==> src/rtl/constraint_stream_eval.sv <==
// Streaming constraint evaluator: folds a per-beat (data << SHIFT)==0 test
// across a frame with ALL/ANY aggregation and holds one result per frame.
//
// Ports:
//   clk, rst_n             clock, async active-low reset
//   in_valid/in_ready      operand beat handshake
//   in_data, in_last       operand value and frame-close flag
//   mode                   0 = ALL pass, 1 = ANY pass (latched on first beat)
//   out_valid/out_ready    result handshake
//   out_sat                aggregated constraint result
//   out_count              beats in the reported frame
//   out_ovf                frame force-closed at MAX_BEATS
//   out_fail_idx           1-based index of first failing beat, 0 if none
//                          (present only with CONSTRAINT_FAIL_IDX_EN defined)
module constraint_stream_eval #(
  parameter int WIDTH     = 10,
  parameter int SHIFT     = 2,
  parameter int MAX_BEATS = 16,
  localparam int CW       = $clog2(MAX_BEATS + 1)
) (
  input  logic             clk,
  input  logic             rst_n,
  input  logic             in_valid,
  output logic             in_ready,
  input  logic [WIDTH-1:0] in_data,
  input  logic             in_last,
  input  logic             mode,
  output logic             out_valid,
  input  logic             out_ready,
  output logic             out_sat,
  output logic [CW-1:0]    out_count,
`ifdef CONSTRAINT_FAIL_IDX_EN
  output logic [CW-1:0]    out_fail_idx,
`endif
  output logic             out_ovf
);

  typedef enum logic [1:0] {
    IDLE  = 2'd0,
    ACCUM = 2'd1,
    HOLD  = 2'd2
  } state_t;

  localparam logic [CW-1:0] MAXC = CW'(MAX_BEATS);

  state_t state, state_nx;

  logic          acc_q;
  logic          mode_q;
  logic          ovf_q;
  logic [CW-1:0] cnt_q;

  logic          take;
  logic          first;
  logic [WIDTH-1:0] shifted;
  logic          c;
  logic [CW-1:0] cnt_nx;
  logic          close;

  // Shift truncated to WIDTH: only the low WIDTH-SHIFT bits survive.
  assign shifted = in_data << SHIFT;
  assign c       = (shifted == '0);

  assign take   = in_valid & in_ready;
  assign first  = (state == IDLE);
  assign cnt_nx = first ? CW'(1) : cnt_q + CW'(1);
  assign close  = in_last | (cnt_nx == MAXC);

  always_ff @(posedge clk or negedge rst_n) begin
    if (!rst_n) state <= IDLE;
    else        state <= state_nx;
  end

  always_comb begin
    state_nx = state;
    unique case (state)
      IDLE, ACCUM: begin
        if (take) state_nx = close ? HOLD : ACCUM;
      end
      HOLD: begin
        if (out_ready) state_nx = IDLE;
      end
      default: state_nx = IDLE;
    endcase
  end

  always_comb begin
    in_ready  = 1'b0;
    out_valid = 1'b0;
    unique case (state)
      IDLE, ACCUM: in_ready  = 1'b1;
      HOLD:        out_valid = 1'b1;
      default:     in_ready  = 1'b0;
    endcase
  end

  always_ff @(posedge clk or negedge rst_n) begin
    if (!rst_n) begin
      acc_q  <= 1'b0;
      mode_q <= 1'b0;
      ovf_q  <= 1'b0;
      cnt_q  <= '0;
    end else if (take) begin
      cnt_q <= cnt_nx;
      ovf_q <= (cnt_nx == MAXC) & ~in_last;
      if (first) begin
        acc_q  <= c;
        mode_q <= mode;
      end else if (mode_q) begin
        acc_q <= acc_q | c;
      end else begin
        acc_q <= acc_q & c;
      end
    end
  end

`ifdef CONSTRAINT_FAIL_IDX_EN
  logic [CW-1:0] fidx_q;

  always_ff @(posedge clk or negedge rst_n) begin
    if (!rst_n) begin
      fidx_q <= '0;
    end else if (take) begin
      if (first)
        fidx_q <= c ? '0 : CW'(1);
      else if (fidx_q == '0 && !c)
        fidx_q <= cnt_nx;
    end
  end

  assign out_fail_idx = fidx_q;
`endif

  assign out_sat   = acc_q;
  assign out_count = cnt_q;
  assign out_ovf   = ovf_q;

endmodule

==> config.mk <==
export PLATFORM = asap7
export DESIGN_NAME = constraint_stream_eval
export DESIGN_NICKNAME = d
export VERILOG_FILES = /design/src/rtl/constraint_stream_eval.sv
export SDC_FILE = /design/constraint.sdc
export NUM_CORES = 1
export LEC_CHECK = 0
export BUFFER_PORTS_ARGS = -buffer_cell BUFx2_ASAP7_75t_R
export CAP_MARGIN = 20
export CORE_ASPECT_RATIO = 1.1
export CORE_MARGIN = 1.5
export CORE_UTILIZATION = 45
export CORNER = TC
export CTS_BUF_LIST = BUFx8_ASAP7_75t_R
export DETAILED_ROUTE_END_ITERATION = 10
export PLACE_DENSITY = 0.77
export SLEW_MARGIN = 20
export SYNTH_ARGS = -nofsm -noshare
export SYNTH_HDL_FRONTEND = slang
export SYNTH_SLANG_ARGS = --single-unit
==> constraint.sdc <==
# times in ps, capacitances in fF
create_clock -name clk -period 200 [get_ports clk]
set_clock_uncertainty 5 [all_clocks]
set_input_delay 40 -clock clk [delete_from_list [all_inputs] [get_ports clk]]
set_output_delay 40 -clock clk [all_outputs]
set_load 0.5 [all_outputs]
==> results.ini, run 1 <==
[run_status]
status=finished, violations left
violations=setup timing

[yosys]
ys.flop_type=DFFASRHQNx1
synth_top_area_cell=DFFASRHQNx1
syn-instance-count=61
async_flop_share=1.00
avgSynthCellArea_um2=0.134
synth_top_area_frac=0.463
synth_cell_types=20
ys_ff_latch=10
yosysMostFrequentCell=INVx1
synth_area_um2=8.19
yosys-top-cells-count=11 x INVx1, 10 x DFFASRHQNx1, 6 x AO21x1
ys_seq_area_frac=0.463
ys_warn_count=1
synthTopCellsByArea=DFFASRHQNx1 46%, AO21x1 6.4%, INVx1 5.9%, OAI21x1 5.7%, AND3x1 4.3%

[detailed_routing]
routedWlPerCell_um=1.54
viasPerCell=5.69
wirelength_um=228
ant_nets=0
vias=842
drt_iter0_drc=7
drc=0
first_pass_iters=2

[die]
core_area_um2=17.5
die_area_um2=52.8
num_rows=16
initial_core_util=0.468
fp.dieH_um=7.48
dieWidth_um=7.07
num_io_pins=25

[power]
powerDensity_nw_per_um2=17700
vdd_drop_max_mv=4.61
power.leakage_nw=11.6

[final_layout]
design_area_um2=14.0
synthToLayoutAreaGrowth_pct=70.8
drive_above_1_share=0.517
final_core_util=0.800
finalNetCount=133
fill_cells=84
n_antenna_cell=0

[timing]
setup_viol=4
period_needed_ps=216
max_clock_freq_ghz=4.62
maxSlewHeadroom=0.854
worst_pin_slew_ps=46.8
finalMaxSlewViolations=0
rsz0062_at_grt=yes
fin_ws_ps=-16.3
hold_viol_final=0
min_period_over_period=1.08

[clock_tree]
cts-root-buf=BUFx8
cts_tree=done
cts_buffer_depth=2
ctsHtreeMaxLevel=1
clock_sinks=10
clk-insertion-delay-late_ps=43
numCtsBuffers=3
clk_pin_slew_ps=12

[critical_path]
worstPathRequired_ps=155
crit_fanout=5
cp-end-kind=primary output
cp_cell_sequence=BUFx3 > BUFx3 > BUFx2
worstPathArrival_ps=171
cpMostUsedCell=BUFx3
critical_path_class=flip-flop to primary output
r2r_slack_ps=-2
critPathSlowestCell=DFFASRHQNx1
critPathMaxStageDelay_ps=60
critPathLaunchType=flip-flop

[placement]
dpl.hpwl_um=153
gp_congestion=0.502
port_buffers=22
postPlaceCellArea_um2=11.8

[grt]
grtUsageTotal=0.0515
grt_pass1_vias=803
gr-total-overflow=0
grt_max_degree=11
grt_pass1_wl_um=349

[run]
cap_violations=0

[hold_path]
hold_path_class=input port to asynchronous set/reset pin

-- logic make-up (layout without fill, tap and decap cells) --
kind of cell	count (synthesis)	after routing	share of synthesized area
AO/OA/AOI/OAI	18	18	0.242
buffers and inverters	13	58	0.0765
flip-flops	10	10	0.463
other	1	10	0.00534
AND/OR/NAND/NOR	19	20	0.214
-- layout by cell type, fill, tap and decap left out, types with 3 or more instances in the layout --
cell type	count
BUFx3	22
BUFx2	19
DFFASRHQNx1	10
TIEHIx1	10
AO21x1	6
INVx1	5
INVx2	4
AND3x1	4
OAI21x1	4
BUFx8	4
OR4x1	3
NOR2x1	3
OR3x1	3
-- state kept, by name, indices dropped and copies added (netlist names) --
name       count
out_count      5
out_sat        1
state          2
mode_q         1
out_ovf        1
-- layout make-up --
| cell class | count | area (um2) | area share |
|---|---|---|---|
| Clock buffer | 4 | 0.700 | 0.0500 |
| Inverter | 11 | 0.598 | 0.0427 |
| Multi-Input combinational cell | 38 | 3.94 | 0.281 |
| Sequential cell | 10 | 3.79 | 0.271 |
| Tap cell | 32 | 0.933 | 0.0667 |
| Tie cell | 10 | 0.437 | 0.0313 |
| Timing Repair Buffer | 43 | 3.60 | 0.257 |
-- critical path: cells and delay by family, from the launching register on --
kind,cells,cell delay [ps]
buf+inv,3,68
flops,1,60
-- stage by stage --
stage | hold slack (ps) | TNS (ps) | std cells | worst slack (ps) | power [mW]
after CTS | 9.77 | -29.7 | 144 | -15.1 | 0.233
after global placement | 38.7 | -27.7 | 130 | -20.9 | 0.125
final | 9.37 | -36.4 | 148 | -16.3 | 0.248
after detailed placement | 38.5 | -30.2 | 130 | -21.8 | 0.126
after global routing | 9.53 | -65.1 | 148 | -19.7 | 0.255
after floorplan | 13.8 | -21.5 | 70 | -9.43 | 0.0993
-- routing by layer --
layer	vias to the layer above	wire [um]	GRT usage
M1	313	-	-
M2	441	75	0.0975
M3	71	112	0.102
M4	17	21	0.0237
M5	0	18	0.0288
M6	0	0	0
M7	-	0	0
-- where the power goes --
part	leakage (nW)	switching, mW	internal, mW	total [mW]
logic	9.08	0.0428	0.0556	0.0985
clock network	0.955	0.0234	0.0673	0.0908
registers	1.57	0.00555	0.0534	0.0590
-- worst paths after layout --
kind | start | end | cells after the start
setup / recovery | state[1]$_DFFE_PN0P_ | in_ready | 3
hold / removal | rst_n | out_count[0]$_DFFE_PN0P_ | 2
setup reg to reg | out_count[3]$_DFFE_PN0P_ | state[1]$_DFFE_PN0P_ | 4
hold reg to reg | out_ovf$_DFFE_PN0P_ | out_ovf$_DFFE_PN0P_ | 1
max in group asynchronous | rst_n | out_ovf$_DFFE_PN0P_ | 2
min in group clk | mode | mode_q$_DFFE_PN0P_ | 2
-- repair_timing --
action,in CTS,in global routing
resized for setup,7,9
cloned,0,1
endpoints found under the hold margin,10,0
endpoints found under the setup margin,7,11
hold buffers,1,0
pin swaps,1,2
setup buffers,9,4
Note: power is estimated with default switching activity, not from simulation.
==> inputs of run 2 (changes only) <==
--- a/config.mk
+++ b/config.mk
@@ -13,6 +13,7 @@
 export CORNER = TC
 export CTS_BUF_LIST = BUFx8_ASAP7_75t_R
 export DETAILED_ROUTE_END_ITERATION = 10
+export MAX_ROUTING_LAYER = M5
 export PLACE_DENSITY = 0.77
 export SLEW_MARGIN = 20
 export SYNTH_ARGS = -nofsm -noshare
==> run 2 against run 1 <==
The run still ends with setup timing unresolved. Hold slack better by 0.69 ps. Clock-buffer cell count unchanged. Flip-flop and latch count unchanged. Combinational power barely moved. Wire length grew 3.5%. Die area stayed put. Maximum frequency down 0.23%. Sequential power about the same. Critical path depth rose by 1. Critical path type unchanged. Global-route usage is 2.0 points higher. Sequential share of layout area is essentially flat. Power rose by 0.21%.
==> results.ini, run 2 (synthesized netlist as in run 1, its figures left out) <==
[clock_tree]
ctsHtreeMaxLevel=1  ; unchanged
cts-root-buf=BUFx8
clk-insertion-delay-late_ps=43  ; about the same
clk_pin_slew_ps=12  ; about the same
cts_buffer_depth=2  ; unchanged
clock_sinks=10  ; unchanged
cts_tree=done
numCtsBuffers=3  ; unchanged

[critical_path]
reg2regPathDepth=4  ; unchanged
r2r-end=state[1]$_DFFE_PN0P_
r2r_slack_ps=-2  ; about the same
cp-end-kind=primary output
worstPathRequired_ps=155  ; about the same
critPathLaunchType=flip-flop
crit_fanout=2  ; -3
worstPathArrival_ps=172  ; about the same
critical_path_class=flip-flop to primary output
rr_startpoint=out_count[3]$_DFFE_PN0P_
cp-startpoint=state[1]$_DFFE_PN0P_

[detailed_routing]
wirelength_um=236  ; +3.5%
vias=835  ; -0.83%
first_pass_iters=2  ; unchanged
ant_nets=0  ; unchanged
drt_iter0_drc=7  ; unchanged
wl_m2_um=77  ; +2.7%
viasPerCell=5.64  ; -0.83%
wl_m3_um=115  ; +2.7%
drc=0  ; unchanged
dr_wl_m4_um=17  ; -19%
routedWlPerCell_um=1.59  ; +3.5%

[placement]
postPlaceCellArea_um2=11.8  ; unchanged
dpl.hpwl_um=153  ; +0.26%
placed_cells=130  ; unchanged
port_buffers=22  ; unchanged
pre_cts_slack_ps=-22.0  ; -0.242 ps
gp_congestion=0.533  ; +6.2%

[run_status]
violations=setup timing
status=finished, violations left

[final_layout]
layoutNonFillerInstCount=148  ; unchanged
multi_input_area_um2=3.94  ; unchanged
n_antenna_cell=0  ; unchanged
synthToLayoutAreaGrowth_pct=71.0
final_common_cell=BUFx3
regArea_um2=3.79  ; unchanged
drive_above_1_share=0.517  ; unchanged
final_cell_mix=21 x BUFx3, 19 x BUFx2, 10 x DFFASRHQNx1, 10 x TIEHIx1, 6 x AO21x1
largest_reg_flops=5  ; unchanged
fill_cells=86  ; +2.4%
design_area_um2=14.0  ; +0.10%
finalNetCount=133  ; unchanged

[die]
die_area_um2=52.8  ; unchanged
core_area_um2=17.5  ; unchanged
num_rows=16  ; unchanged
dieWidth_um=7.07  ; unchanged
fp.dieH_um=7.48  ; unchanged
num_io_pins=25  ; unchanged
initial_core_util=0.468  ; unchanged

[grt]
grt_max_degree=11  ; unchanged
grt_pass1_vias=800  ; -0.37%
grt_pass1_wl_um=364  ; +4.3%
gr-total-overflow=0  ; unchanged
grtUsageTotal=0.0713  ; +0.0198

[power]
power.leakage_nw=11.5  ; -0.67%
vdd_drop_max_mv=5.60  ; +21%
p_total_mw=0.249  ; +0.21%
powerDensity_nw_per_um2=17800  ; +0.10%

[timing]
fin_ws_ps=-16.9  ; -0.509 ps
setup_viol=4  ; unchanged
rsz0062_at_grt=yes
max_clock_freq_ghz=4.61  ; -0.23%
worst_pin_slew_ps=48.2  ; +1.43 ps
min_period_over_period=1.08  ; +0.00255
period_needed_ps=217  ; +0.509 ps
finalMaxSlewViolations=0  ; unchanged
maxSlewHeadroom=0.849  ; -0.00448
hold_viol_final=0  ; unchanged

[hold_path]
hold_path_class=input port to asynchronous set/reset pin

[run]
cap_violations=0  ; unchanged

[run 2: where the power goes]
part	internal, mW	switching (mW)	total, mW
Clock	0.0673	0.0237	0.0910
Combinational	0.0560	0.0426	0.0986
Sequential	0.0534	0.00565	0.0591
[run 2: metal layers]
layer	part of all wire	vias to the layer above	GRT usage
M4	0.072	21	0.0182
M6	0	0	-
M2	0.33	441	0.0988
M5	0.11	0	0.0443
M1	-	313	-
M7	0	-	-
M3	0.49	60	0.108
[run 2: worst max-delay path by stage]
stage	endpoint	cells after the start
2_1_floorplan	state[1]$_DFFE_PN0P_	4
3_3_place_gp	out_sat$_DFFE_PN0P_	5
3_5_place_dp	out_sat$_DFFE_PN0P_	5
4_1_cts	in_ready	3
5_1_grt	out_valid	4
6_report	out_valid	4
[run 2: repair_timing]
action                     CTS  global route
resized for setup            7             9
pin swaps                    2             2
setup endpoints to repair    7             9
setup buffers                8             5
hold endpoints to repair    10             0
hold buffers                 1             0
gates cloned                 0             1
[run 2: cell type report]
cell class              count  area share
flip-flops and latches     10       0.271
tie cells                  10      0.0312
inverters                  11      0.0416
well taps                  32      0.0666
clock buffers               4      0.0499
multi-input cells          38       0.281
repair buffers             43       0.259
[run 2: critical path, stage by stage, from the launching register on]
cell and delay [ps]:
DFFASRHQNx1 61, BUFx3 26, INVx2 8, AND2x2 19
BUFx3 16
[run 2: per-stage QoR]
stage / TNS [ps] / hold WS, ps / util
after floorplan: -21.5 / 13.8 / -
after global placement: -27.8 / 38.7 / 0.672
after detailed placement: -30.3 / 38.5 / 0.672
after CTS: -31.3 / 10.3 / 0.762
after global routing: -60.7 / 9.37 / 0.801
final: -35.6 / 10.1 / 0.801
